==> src/rtl/ldpc_pkg.sv <==
`default_nettype none
// ============================================================================
//  Module   : ldpc_pkg
//  Brief    : Shared types and constants for the LDPC iteration controller.
//             Holds the sequencer state encoding, iteration defaults, and the
//             phase latencies the datapath is built around.
//  Revision : 1.0  initial release
// ============================================================================
package ldpc_pkg;

    // Iteration defaults. The counter must hold MAX_ITER without wrapping.
    localparam int unsigned c_max_iter = 16;
    localparam int unsigned c_iter_w   = 5;

    // Phase latencies in clock cycles; the datapath pipelines match these.
    localparam int unsigned c_cnu_lat  = 4;
    localparam int unsigned c_vnu_lat  = 3;
    localparam int unsigned c_par_lat  = 1;

    typedef enum logic [2:0] {
        S_IDLE = 3'd0,
        S_LOAD = 3'd1,
        S_CNU  = 3'd2,
        S_VNU  = 3'd3,
        S_CHK  = 3'd4,
        S_DONE = 3'd5
    } state_t;

    // Width of a down-counter that must hold (largest latency - 1).
    function automatic int unsigned phase_cnt_w(input int unsigned a,
                                                input int unsigned b,
                                                input int unsigned c);
        int unsigned m;
        m = a;
        if (b > m) m = b;
        if (c > m) m = c;
        return (m <= 2) ? 1 : $clog2(m);
    endfunction

endpackage
`default_nettype wire

==> src/rtl/ldpc_phase_timer.sv <==
`default_nettype none
// ============================================================================
//  Module   : ldpc_phase_timer
//  Brief    : Loadable down-counter with a zero flag. Loading N-1 on the cycle
//             before a phase starts makes the phase last exactly N cycles.
//  Ports    : clk        clock, rising edge
//             rst        synchronous active-high reset
//             i_load     load i_load_val (priority over counting)
//             i_load_val value to load
//             o_zero     counter is zero (last cycle of the current phase)
//  Revision : 1.0  initial release
// ============================================================================
module ldpc_phase_timer #(
    parameter int unsigned CNT_W = 2
) (
    input  logic             clk,
    input  logic             rst,
    input  logic             i_load,
    input  logic [CNT_W-1:0] i_load_val,
    output logic             o_zero
);

    logic [CNT_W-1:0] r_cnt;

    always_ff @(posedge clk) begin
        if (rst) begin
            r_cnt <= '0;
        end else if (i_load) begin
            r_cnt <= i_load_val;
        end else if (r_cnt != '0) begin
            r_cnt <= r_cnt - 1'b1;
        end
    end

    assign o_zero = (r_cnt == '0);

endmodule
`default_nettype wire

==> src/rtl/ldpc_iter_ctrl.sv <==
`default_nettype none
// ============================================================================
//  Module   : ldpc_iter_ctrl
//  Brief    : Iteration sequencer for the LDPC min-sum decoder. Accepts a
//             frame, pulses load_en, then repeats CNU / VNU / parity-check
//             phases until the iteration limit (or, optionally, the first
//             passing parity check) and presents success + iteration count.
//  Config   : LDPC_EARLY_TERM_EN - when defined, decoding stops at the first
//             iteration whose parity check passes.
//  Ports    : clk, xrst (sync, active-high)
//             i_val/i_rdy        frame handshake, cfg_max_iter sampled on accept
//             load_en/cnu_en/vnu_en  datapath phase enables
//             parity_ok          hard-decision parity result (used in CHK only)
//             roop               current 0-based iteration index
//             o_val/o_rdy        result handshake, o_success/o_iter held
//  Revision : 1.0  initial release
// ============================================================================
module ldpc_iter_ctrl
    import ldpc_pkg::*;
#(
    parameter int unsigned MAX_ITER = c_max_iter,
    parameter int unsigned ITER_W   = c_iter_w,
    parameter int unsigned CNU_LAT  = c_cnu_lat,
    parameter int unsigned VNU_LAT  = c_vnu_lat,
    parameter int unsigned PAR_LAT  = c_par_lat
) (
    input  logic              clk,
    input  logic              xrst,
    input  logic              i_val,
    output logic              i_rdy,
    input  logic [ITER_W-1:0] cfg_max_iter,
    output logic              load_en,
    output logic              cnu_en,
    output logic              vnu_en,
    input  logic              parity_ok,
    output logic [ITER_W-1:0] roop,
    output logic              o_val,
    input  logic              o_rdy,
    output logic              o_success,
    output logic [ITER_W-1:0] o_iter
);

`ifdef LDPC_EARLY_TERM_EN
    localparam bit c_early_term = 1'b1;
`else
    localparam bit c_early_term = 1'b0;
`endif

    localparam int unsigned c_cnt_w = phase_cnt_w(CNU_LAT, VNU_LAT, PAR_LAT);
    localparam logic [c_cnt_w-1:0] c_cnu_ld = c_cnt_w'(CNU_LAT - 1);
    localparam logic [c_cnt_w-1:0] c_vnu_ld = c_cnt_w'(VNU_LAT - 1);
    localparam logic [c_cnt_w-1:0] c_par_ld = c_cnt_w'(PAR_LAT - 1);

    state_t              r_state;
    state_t              w_state_nxt;
    logic                w_tmr_load;
    logic [c_cnt_w-1:0]  w_tmr_val;
    logic                w_tmr_zero;
    logic                w_accept;
    logic                w_chk_end;
    logic                w_done;
    logic [ITER_W-1:0]   w_lim;
    logic [ITER_W-1:0]   r_lim;
    logic [ITER_W-1:0]   w_roop_inc;
    logic                w_i_rdy_nxt;
    logic                w_load_en_nxt;
    logic                w_cnu_en_nxt;
    logic                w_vnu_en_nxt;
    logic                w_o_val_nxt;

    assign w_accept   = (r_state == S_IDLE) && i_val && i_rdy;
    assign w_roop_inc = roop + 1'b1;
    assign w_chk_end  = (r_state == S_CHK) && w_tmr_zero;
    assign w_done     = (w_roop_inc == r_lim) || (c_early_term && parity_ok);

    // Zero requests one iteration; anything above MAX_ITER is clamped.
    always_comb begin
        if (cfg_max_iter == '0) begin
            w_lim = ITER_W'(1);
        end else if (cfg_max_iter > ITER_W'(MAX_ITER)) begin
            w_lim = ITER_W'(MAX_ITER);
        end else begin
            w_lim = cfg_max_iter;
        end
    end

    ldpc_phase_timer #(
        .CNT_W (c_cnt_w)
    ) u_timer (
        .clk        (clk),
        .rst        (xrst),
        .i_load     (w_tmr_load),
        .i_load_val (w_tmr_val),
        .o_zero     (w_tmr_zero)
    );

    // State register
    always_ff @(posedge clk) begin
        if (xrst) begin
            r_state <= S_IDLE;
        end else begin
            r_state <= w_state_nxt;
        end
    end

    // Next-state logic; the timer is loaded on the last cycle of the
    // preceding state so each phase starts with count = latency-1.
    always_comb begin
        w_state_nxt = r_state;
        w_tmr_load  = 1'b0;
        w_tmr_val   = '0;
        case (r_state)
            S_IDLE: begin
                if (w_accept) w_state_nxt = S_LOAD;
            end
            S_LOAD: begin
                w_state_nxt = S_CNU;
                w_tmr_load  = 1'b1;
                w_tmr_val   = c_cnu_ld;
            end
            S_CNU: begin
                if (w_tmr_zero) begin
                    w_state_nxt = S_VNU;
                    w_tmr_load  = 1'b1;
                    w_tmr_val   = c_vnu_ld;
                end
            end
            S_VNU: begin
                if (w_tmr_zero) begin
                    w_state_nxt = S_CHK;
                    w_tmr_load  = 1'b1;
                    w_tmr_val   = c_par_ld;
                end
            end
            S_CHK: begin
                if (w_tmr_zero) begin
                    if (w_done) begin
                        w_state_nxt = S_DONE;
                    end else begin
                        w_state_nxt = S_CNU;
                        w_tmr_load  = 1'b1;
                        w_tmr_val   = c_cnu_ld;
                    end
                end
            end
            S_DONE: begin
                if (o_val && o_rdy) w_state_nxt = S_IDLE;
            end
            default: begin
                w_state_nxt = S_IDLE;
            end
        endcase
    end

    // Output decode from the next state, so the registered outputs line up
    // with the state they describe and read as zero while in reset.
    always_comb begin
        w_i_rdy_nxt   = (w_state_nxt == S_IDLE);
        w_load_en_nxt = (w_state_nxt == S_LOAD);
        w_cnu_en_nxt  = (w_state_nxt == S_CNU);
        w_vnu_en_nxt  = (w_state_nxt == S_VNU);
        w_o_val_nxt   = (w_state_nxt == S_DONE);
    end

    always_ff @(posedge clk) begin
        if (xrst) begin
            i_rdy   <= 1'b0;
            load_en <= 1'b0;
            cnu_en  <= 1'b0;
            vnu_en  <= 1'b0;
            o_val   <= 1'b0;
        end else begin
            i_rdy   <= w_i_rdy_nxt;
            load_en <= w_load_en_nxt;
            cnu_en  <= w_cnu_en_nxt;
            vnu_en  <= w_vnu_en_nxt;
            o_val   <= w_o_val_nxt;
        end
    end

    // Iteration bookkeeping and result capture.
    always_ff @(posedge clk) begin
        if (xrst) begin
            r_lim     <= '0;
            roop      <= '0;
            o_success <= 1'b0;
            o_iter    <= '0;
        end else if (w_accept) begin
            r_lim <= w_lim;
            roop  <= '0;
        end else if (w_chk_end) begin
            if (w_done) begin
                o_success <= parity_ok;
                o_iter    <= w_roop_inc;
            end else begin
                roop <= w_roop_inc;
            end
        end
    end

endmodule
`default_nettype wire
==> config.mk <==
export PLATFORM = ihp-sg13g2
export DESIGN_NAME = ldpc_iter_ctrl
export DESIGN_NICKNAME = d
export VERILOG_FILES = /design/src/rtl/ldpc_pkg.sv /design/src/rtl/ldpc_phase_timer.sv /design/src/rtl/ldpc_iter_ctrl.sv
export SDC_FILE = /design/constraint.sdc
export NUM_CORES = 1
export LEC_CHECK = 0
export BUFFER_PORTS_ARGS = -buffer_cell sg13g2_buf_2
export CAP_MARGIN = 30
export CORE_AREA = 20 20 105 108
export DETAILED_ROUTE_END_ITERATION = 6
export DIE_AREA = 0 0 125 128
export PLACE_DENSITY = 0.66
export SLEW_MARGIN = 20
export SYNTH_ARGS = -nofsm -noshare
export SYNTH_HDL_FRONTEND = slang
export SYNTH_SLANG_ARGS = --single-unit
==> constraint.sdc <==
create_clock -name clk -period 1.5 [get_ports clk]
set_clock_uncertainty 0.15 [all_clocks]
set_input_delay 0.075 -clock clk [delete_from_list [all_inputs] [get_ports clk]]
set_output_delay 0.075 -clock clk [all_outputs]
set_load 0.01 [all_outputs]
==> impl_metrics.json, run 1 <==
{
  "row_count": 22,
  "drive_gt1_share_pct": 14.75,
  "core_um2": 7025,
  "finalPower_uw": 1837,
  "grt_util_all_layers_pct": 4.573,
  "antenna_found_initial": 0,
  "synth_comb_area_leader": "simple AND/OR/NAND/NOR gates",
  "initial_core_util_pct": 39.26,
  "io_pins": 26,
  "die_x_um": 125,
  "syn_inst": 171,
  "total_leakage_power_uw": 0.2397,
  "drtPass1Iterations": 4,
  "synth-main-ff-cell": "dfrbpq_1",
  "h-tree-depth": 2,
  "ys_warn_count": 1,
  "synth_compound_gate_area_share_pct": 10.59,
  "die_area_um2": 16000,
  "slew_violations": 0,
  "ant_nets": 0,
  "worstSetupPathType": "reg -> reg",
  "drt_iter0_markers": 54,
  "fin_crit_ns": 1.399,
  "endpoint_kind": "register",
  "netlist_top_cells_count": "dfrbpq_1 (26), a21oi_1 (21), nor2_1 (17), nand2_1 (12), nor3_1 (10)",
  "antennaDiodeCount": 0,
  "synth_cell_types": 31,
  "clk_latency_ns": 0.20,
  "cts_tree": "done",
  "setup_viol": 0,
  "yosys-top-cells-area": "dfrbpq_1 (46%), a21oi_1 (6.9%), xnor2_1 (4.7%)",
  "cp_max_fo": 7,
  "yosysMostFrequentCell": "dfrbpq_1",
  "hold_viol": 0,
  "nWellTaps": 0,
  "drc": 0,
  "place_hpwl_um": 3946,
  "wl_um": 5085,
  "fmax_mhz": 715.0,
  "worst-slew-pin-transition_ns": 0.2019,
  "ir_drop_mv": 4.143,
  "place_congestion": 0.4712,
  "overflow": 0,
  "synth_area_um2": 2758,
  "start_kind": "register",
  "vias": 1301,
  "drv_cap": 0,
  "yosysTopAreaCell": "dfrbpq_1",
  "fin_crit_sh_pct": 93.24,
  "clock_path_buffers": 2,
  "die_h_um": 128,
  "grt_first_pass_wirelength_um": 8157,
  "num-fill-cells": 432,
  "syn_to_final_growth_pct": 22.37,
  "cts_buffers": 5,
  "clock-sinks": 26,
  "synth-simple-area-share_pct": 25.72,
  "grt_pass1_vias": 1324,
  "drv_fanout": 0,
  "rsz0062_at_grt": "no",
  "grt_max_degree": 9,
  "wl_per_cell_um": 20.84,
  "viasPerCell": 5.332,
  "status": "finished, final reports clean",
  "yosysSeqAreaShare_pct": 46.19,
  "crit_arrival_ns": 1.33,
  "muxShareOfSynthArea_pct": 4.605,
  "synth_top_area_share_pct": 46.19,
  "synth_area_per_cell_um2": 16.13,
  "clk_pin_slew_worst_paths_ns": 0.05,
  "setup_tns_ns": 0,
  "cts_root_buf": "buf_4",
  "slew_headroom_pct": 91.95,
  "hold_class": "in -> reg",
  "synth-seq-cells": 26,
  "worstHoldPathCells": 4,
  "io_buffers": 25,
  "num-nets-final": 254,
  "cellPowerDensity_nw_per_um2": 544.2,
  "r2r_cells": 5,
  "crit_required_ns": 1.43,
  "synth_xor_area_share_pct": 6.316
}
==> final cells by class <==
class	count	area [µm²]	area share (%)
inverters	8	45.36	1.344
multi-input cells	127	1303	38.60
clock inverters	2	10.89	0.3226
repair buffers	50	480.8	14.25
clock buffers	5	72.58	2.151
flip-flops and latches	26	1274	37.74
tie cells	26	188.7	5.591
==> layout by cell type (no fill, tap or decap), drive strengths merged <==
master / n
buf: 48
dfrbpq: 26
tiehi: 26
a21oi: 21
nor2: 17
nand2: 13
nor3: 10
inv: 10
xnor2: 9
nand3: 7
mux2: 7
dlygate4sd3: 7
nor2b: 6
and2: 5
nand4: 4
nand3b: 4
nand2b: 4
o21ai: 3
a22oi: 3
xor2: 3
or2: 2
a221oi: 2
and3: 2
nor4: 2
or3: 1
and4: 1
a21o: 1
==> worst paths after layout <==
check	from	end	slack, ns
worst min register to register	o_iter[0]	o_iter[0]	0.15
worst max-delay path	roop[2]	roop[1]	0.10
worst min-delay path	o_rdy	o_val	0.03
worst max register to register	roop[2]	roop[1]	0.10
==> routing by layer <==
layer | routed length (µm) | vias to the layer above | share of wire (%) | GRT usage, %
Metal1 | - | 725 | - | -
Metal2 | 2822 | 566 | 55 | 12.27
Metal3 | 2202 | 10 | 43 | 6.795
Metal4 | 60 | 0 | 1.2 | 0
Metal5 | 0 | - | 0 | 0
==> power by group <==
part	switching (µW)	internal (µW)
clock network	149	127
logic	245	185
registers	59.8	1070
==> sequential cells by signal (all words and copies together) (netlist names) <==
register and flops:
cnu_en 1, o_success 1, load_en 1, o_val 1
r_lim 5, o_iter 5, i_rdy 1, r_state 3
vnu_en 1, roop 5, u_timer.r_cnt 2
==> critical path, cell delays in order (launching register included) <==
cell and delay (ns):
dfrbpq_1 0.27, nand4_1 0.20, xnor2_1 0.18, and2_1 0.16, a21oi_1 0.14, mux2_1 0.19
==> repair_timing <==
action                                  4_1_cts  5_1_grt
endpoints found under the setup margin        0       11
hold buffers                                  7        0
setup buffers                                 0        3
resized for setup                             0        2
hold endpoints to repair                      9        0
==> logic make-up (layout without fill, tap and decap cells) <==
logic type / after synthesis / in the layout
and+or+nand+nor: 78 / 78
AOI/OAI and AO/OA: 30 / 30
DFF: 26 / 26
buffers and inverters: 17 / 65
xor gates and xnor gates: 12 / 12
muxes: 7 / 7
other: 1 / 26
==> through the flow <==
| stage | worst slack (ns) | util (%) | hold WS (ns) | std cells | area, µm² |
|---|---|---|---|---|---|
| after floorplan | 0.1152 | - | 0.03076 | 196 | 2939 |
| after global placement | 0.1104 | 44.78 | 0.1095 | 227 | 3146 |
| after detailed placement | 0.05925 | 44.78 | 0.1115 | 227 | 3146 |
| after CTS | 0.02947 | 47.60 | 0.03470 | 241 | 3344 |
| after global routing | 0.001340 | 48.04 | 0.06580 | 244 | 3375 |
| final | 0.1014 | 48.04 | 0.03215 | 244 | 3375 |
(Power assumes the default switching activity.)
==> inputs of run 2 (changes only) <==
Settings changed: CORE_AREA 20 20 105 108 to 20 20 107 110, DIE_AREA 0 0 125 128 to 0 0 127 130, PLACE_DENSITY 0.66 to 0.67, REMOVE_ABC_BUFFERS set to 1, SYNTH_HIERARCHICAL set to 1.
==> run 2 against run 1 <==
Sequential share of layout area down 2.5 points. Sequential cell count stayed put. Non-clock buffer count grew 8. Die area increased by 3.2%. Clock power hardly changed. First-iteration DRC count fell by 5.6%. Register-to-register slack got worse by 0.07 ns. Largest cell class unchanged. Highest routed layer unchanged.
==> impl_metrics.json, run 2 <==
{
  "status": "finished, final reports clean",
  "drive_gt1_share_pct": 12.82,
  "synth-main-ff-cell": "dfrbpq_1",
  "pre_cts_ws_ns": 0.03169,
  "fin_crit_sh_pct": 97.82,
  "slew_headroom_pct": 91.29,
  "synth-seq-cells": 26,
  "comb_power_share_pct": 14.3,
  "crit_path_max_incr_delay_ns": 0.24,
  "drtPass1Iterations": 4,
  "p_int_uw": 1213,
  "cpMostUsedCell": "o21ai_1",
  "row_count": 23,
  "syn_inst": 193,
  "yosysTopAreaCell": "dfrbpq_1",
  "grt_util_all_layers_pct": 4.449,
  "grt_first_pass_wirelength_um": 8388,
  "final_core_util_pct": 48.31,
  "grt_pass1_vias": 1460,
  "cp_max_fo": 7,
  "syn_to_final_growth_pct": 23.46,
  "fin_crit_ns": 1.467,
  "ys_warn_count": 4,
  "seq_power_share_pct": 67.0,
  "hold_viol": 0,
  "hold_class": "in -> reg",
  "final_cells": 273,
  "yosysMostFrequentCell": "nor2_1",
  "nWellTaps": 0,
  "clk_latency_ns": 0.19,
  "slew_violations": 0,
  "cts_buffers": 5,
  "num-nets-final": 283,
  "netlist_top_cells_count": "nor2_1 (29), dfrbpq_1 (26), nor2b_1 (24), mux2_1 (14), nand2_1 (11)",
  "drv_fanout": 0,
  "yosys-top-cells-area": "dfrbpq_1 (43%), mux2_1 (8.6%), nor2b_1 (7.4%)",
  "place_area_um2": 3411,
  "h-tree-depth": 2,
  "endpoint_kind": "register",
  "clock_path_buffers": 2,
  "antennaDiodeCount": 0,
  "clk_pin_slew_worst_paths_ns": 0.05,
  "rsz0062_at_grt": "yes",
  "cts_tree": "done",
  "io_pins": 26,
  "die_x_um": 127,
  "worstSetupPathType": "reg -> reg",
  "synth_top_area_share_pct": 43.33,
  "synth_area_um2": 2939,
  "clock-sinks": 26,
  "cellPowerDensity_nw_per_um2": 412.9,
  "metal2_length_um": 2691,
  "drv_cap": 0,
  "die_h_um": 130,
  "total_leakage_power_uw": 0.2542,
  "final_common_cell": "nor2_1",
  "ant_nets": 0,
  "overflow": 0,
  "vias": 1483,
  "fin_area_um2": 3629,
  "drt_iter0_markers": 51,
  "drc": 0,
  "crit_required_ns": 1.42,
  "die_area_um2": 16510,
  "initial_core_util_pct": 39.13,
  "yosysSeqAreaShare_pct": 43.33,
  "dp_cells": 256,
  "place_hpwl_um": 4080,
  "num-fill-cells": 469,
  "ir_drop_mv": 3.383,
  "start_kind": "register",
  "dr_wl_metal4_um": 134,
  "seqCellArea_um2": 1277,
  "netSwitchingFraction_pct": 19.04,
  "p_clk_share_pct": 18.7,
  "dr_wl_metal3_um": 2390,
  "slowest_stage": "dfrbpq_1",
  "synth_area_per_cell_um2": 15.23,
  "worst-slew-pin-transition_ns": 0.2185,
  "reg_top3": "o_iter (5), r_lim (5), roop (5)",
  "multi_input_area_um2": 1531,
  "whs_ns": 0.02579,
  "crit_arrival_ns": 1.39,
  "final_cell_mix": "nor2_1 (29), buf_2 (28), tiehi (26)",
  "grt_max_degree": 9,
  "cts_root_buf": "buf_4",
  "synth_cell_types": 26,
  "place_congestion": 0.4874,
  "switching_power_uw": 285.4,
  "wl_per_cell_um": 19.11,
  "fmax_mhz": 681.5,
  "antenna_found_initial": 0,
  "io_buffers": 25,
  "wl_um": 5216,
  "setup_viol": 0,
  "viasPerCell": 5.432,
  "path_cells": "nand2b_1 -> mux2_1 -> o21ai_1 -> a21o_1 -> nand3_1 -> or2_1 -> o21ai_1",
  "core_um2": 7512,
  "setup_slack_ns": 0.03267
}
run 2: cell types whose count changed after synthesis, sizes merged, moves of 3 or more:
cell / previous run / this run
nand4: 4 / 8
mux2: 7 / 14
xnor2: 9 / 6
nand2b: 4 / 7
a21oi: 21 / 10
nor3: 10 / 6
nor2b: 6 / 24
nor2: 17 / 29
o21ai: 3 / 10
inv: 8 / 4
run 2: per-layer routing:
metal / up-vias / track usage, % / share of wire [%]
Metal5: - / 0 / 0
Metal4: 0 / 0 / 2.6
Metal3: 23 / 7.202 / 46
Metal2: 655 / 10.99 / 52
Metal1: 805 / - / -
run 2: kinds of logic (layout without fill, tap and decap cells):
kind of cell	count (synthesis)	count (layout)	synth area share [%]
buffers and inverters	13	69	4.074
xor gates and xnor gates	9	9	4.445
and+or+nand+nor	107	107	32.04
muxes	14	14	8.642
other	2	26	0.4938
DFF	26	26	43.33
AOI/OAI and AO/OA	22	22	6.974
run 2: through the flow:
stage / power, µW / TNS (ns)
final: 1499 / 0
after CTS: 1512 / 0
after global routing: 1566 / -0.2076
after floorplan: 1151 / -0.03678
after detailed placement: 1220 / 0
after global placement: 1218 / 0
run 2: final cells by class:
class | count | share of cell area [%]
multi-input combinational | 152 | 42.20
tie | 26 | 5.200
inverter | 4 | 0.6000
timing repair buffer | 58 | 14.50
sequential | 26 | 35.20
clock inverter | 2 | 0.3000
clock buffer | 5 | 2.000
run 2: power groups by stage:
stage | Clock, µW | Sequential, µW | Combinational, µW
floorplan | 0 | 1020 | 132
global placement | 0 | 1020 | 202
detailed placement | 0 | 1020 | 203
CTS | 297 | 1000 | 213
global route | 320 | 1010 | 241
finish | 280 | 1000 | 214
run 2: path summary, 6_finish.rpt:
| kind | startpoint | cells after the start | slack (ns) | endpoint |
|---|---|---|---|---|
| worst max-delay path | r_lim[3] | 7 | 0.03 | u_timer/r_cnt[0] |
| worst min-delay path | cfg_max_iter[0] | 5 | 0.03 | r_lim[0] |
| worst max register to register | r_lim[3] | 7 | 0.03 | u_timer/r_cnt[0] |
| worst min register to register | u_timer/r_cnt[0] | 2 | 0.17 | u_timer/r_cnt[1] |
run 2: timing repair:
| action | CTS | global route |
|---|---|---|
| gates resized for setup | 0 | 3 |
| setup buffers | 0 | 4 |
| hold buffers | 6 | 0 |
| endpoints found under the hold margin | 6 | 0 |
| endpoints found under the setup margin | 0 | 10 |
run 2: worst max-delay path: cells and delay by family, from the launching register on:
kind	cells	cell delay, ns
DFF	1	0.24
AOI/OAI and AO/OA	3	0.37
and+or+nand+nor	3	0.45
muxes	1	0.14
==> inputs of run 3 (changes only) <==
Clock period 1.5 ns to 1.85 ns, I/O delays scaled along.
==> run 3 against run 2 <==
Via count is 5.8% lower. Utilization shrank 2.2 points. Cell count fell by 6.6%. Worst setup slack gained 0.14 ns. Critical path type unchanged.
==> impl_metrics.json, run 3 (synthesis gave the netlist of run 2 again) <==
{
  "total_leakage_power_uw": 0.2620,
  "die_h_um": 130,
  "endpoint_kind": "register",
  "whs_ns": 0.01910,
  "worst-slew-pin-transition_ns": 0.2965,
  "seq_power_share_pct": 67.8,
  "ctsHoldBuffers": 1,
  "slew_headroom_pct": 88.18,
  "busiest_layer": "Metal2",
  "reg_top3": "o_iter (5), r_lim (5), roop (5)",
  "grt_pass1_vias": 1416,
  "h-tree-depth": 2,
  "cp_max_fo": 6,
  "vias": 1397,
  "grt_max_degree": 9,
  "cellPowerDensity_nw_per_um2": 347.0,
  "drv_fanout": 0,
  "switching_power_uw": 225.8,
  "io_buffers": 25,
  "grt_util_all_layers_pct": 4.253,
  "drc": 0,
  "netSwitchingFraction_pct": 18.80,
  "drive_gt1_share_pct": 11.76,
  "cts_root_buf": "buf_4",
  "ir_drop_mv": 1.217,
  "viasPerCell": 5.478,
  "fin_crit_ns": 1.682,
  "place_congestion": 0.4937,
  "num-nets-final": 265,
  "nWellTaps": 0,
  "core_um2": 7512,
  "path_cells": "xnor2_1 -> mux2_1 -> o21ai_1 -> a21o_1 -> nand3_1 -> nand3b_1 -> a21oi_1",
  "metal3_usage_pct": 7.071,
  "status": "finished, final reports clean",
  "worstSetupPathType": "reg -> reg",
  "slowest_stage": "dfrbpq_1",
  "wl_per_cell_um": 19.87,
  "p_clk_share_pct": 18.6,
  "wl_um": 5067,
  "rsz0062_at_grt": "no",
  "clk_latency_ns": 0.19,
  "cpLargestDelayFamily": "compound AO/OA/AOI/OAI gates",
  "syn_to_final_growth_pct": 17.78,
  "metal2_usage_pct": 10.18,
  "die_area_um2": 16510,
  "grtUsagemetal4_pct": 0.08347,
  "drv_cap": 0,
  "ctsResizeCount": 0,
  "cts_tree": "done",
  "start_kind": "register",
  "fin_crit_sh_pct": 90.90,
  "crit_path_max_incr_delay_ns": 0.24,
  "path_buf_inv": 0,
  "p_int_uw": 975.2,
  "place_hpwl_um": 3950,
  "ant_nets": 0,
  "crit_arrival_ns": 1.60,
  "slew_violations": 0,
  "crit_required_ns": 1.77,
  "drtPass1Iterations": 4,
  "clk_pin_slew_worst_paths_ns": 0.05,
  "drt_iter0_markers": 57,
  "final_common_cell": "nor2_1",
  "antenna_found_initial": 0,
  "io_pins": 26,
  "initial_core_util_pct": 39.13,
  "setup_viol": 0,
  "grt_first_pass_wirelength_um": 8107,
  "postCtsSetupBuffers": 0,
  "clock-sinks": 26,
  "comb_power_share_pct": 13.5,
  "fmax_mhz": 594.6,
  "die_x_um": 127,
  "hold_viol": 0,
  "hold_class": "in -> reg",
  "final_cell_mix": "nor2_1 (29), dfrbpq_1 (26), tiehi (26)",
  "antennaDiodeCount": 0,
  "cts_buffers": 5,
  "setup_tns_ns": 0,
  "row_count": 23,
  "clock_path_buffers": 2,
  "overflow": 0,
  "reg2reg_slack_ns": 0.17
}
==> run 3: changes by cell type in the layout (fill, tap and decap cells not counted) <==
cell           delta
buf_1            -12
dlygate4sd3_1     -3
buf_2             -3
dfrbpq_1          +2
dfrbpq_2          -2
==> run 3: power by group through the flow <==
stage	clock network (µW)	logic [µW]	registers, µW
final	224	163	815
after global routing	254	182	816
after CTS	234	160	814
after detailed placement	0	158	826
after global placement	0	158	825
after floorplan	0	107	826
==> run 3: tightest hold or removal path: stages <==
cell,delay (ns)
buf_2,0.06
nor2b_1,0.07
mux2_1,0.11
==> run 3: stage by stage <==
step,instances,worst slack (ns),util [%],cell area [µm²],power (µW)
after floorplan,208,0.3281,-,3016,932.9
after global placement,245,0.2448,44.32,3329,983.0
after detailed placement,245,0.2001,44.32,3329,983.6
after CTS,253,0.1729,45.65,3429,1209
after global routing,255,0.03241,46.09,3462,1253
final,255,0.1683,46.09,3462,1201
==> run 3: layout make-up <==
class	count	area (µm²)
Sequential cell	26	1274
Clock buffer	5	72.58
Tie cell	26	188.7
Timing Repair Buffer	40	362.9
Multi-Input combinational cell	152	1531
Fill cell	482	4050
Clock inverter	2	10.89
Inverter	4	21.77
==> run 3: final timing paths <==
path,from,endpoint,cells past startpoint
setup / recovery,roop[4],u_timer/r_cnt[1],7
hold / removal,parity_ok,o_success,3
setup reg to reg,roop[4],u_timer/r_cnt[1],7
hold reg to reg,u_timer/r_cnt[1],u_timer/r_cnt[0],2
==> run 3: layer usage <==
metal / wire length [µm] / up-vias
Metal4: 121 / 2
Metal1: - / 769
Metal2: 2635 / 602
Metal3: 2307 / 24
Metal5: 3 / -
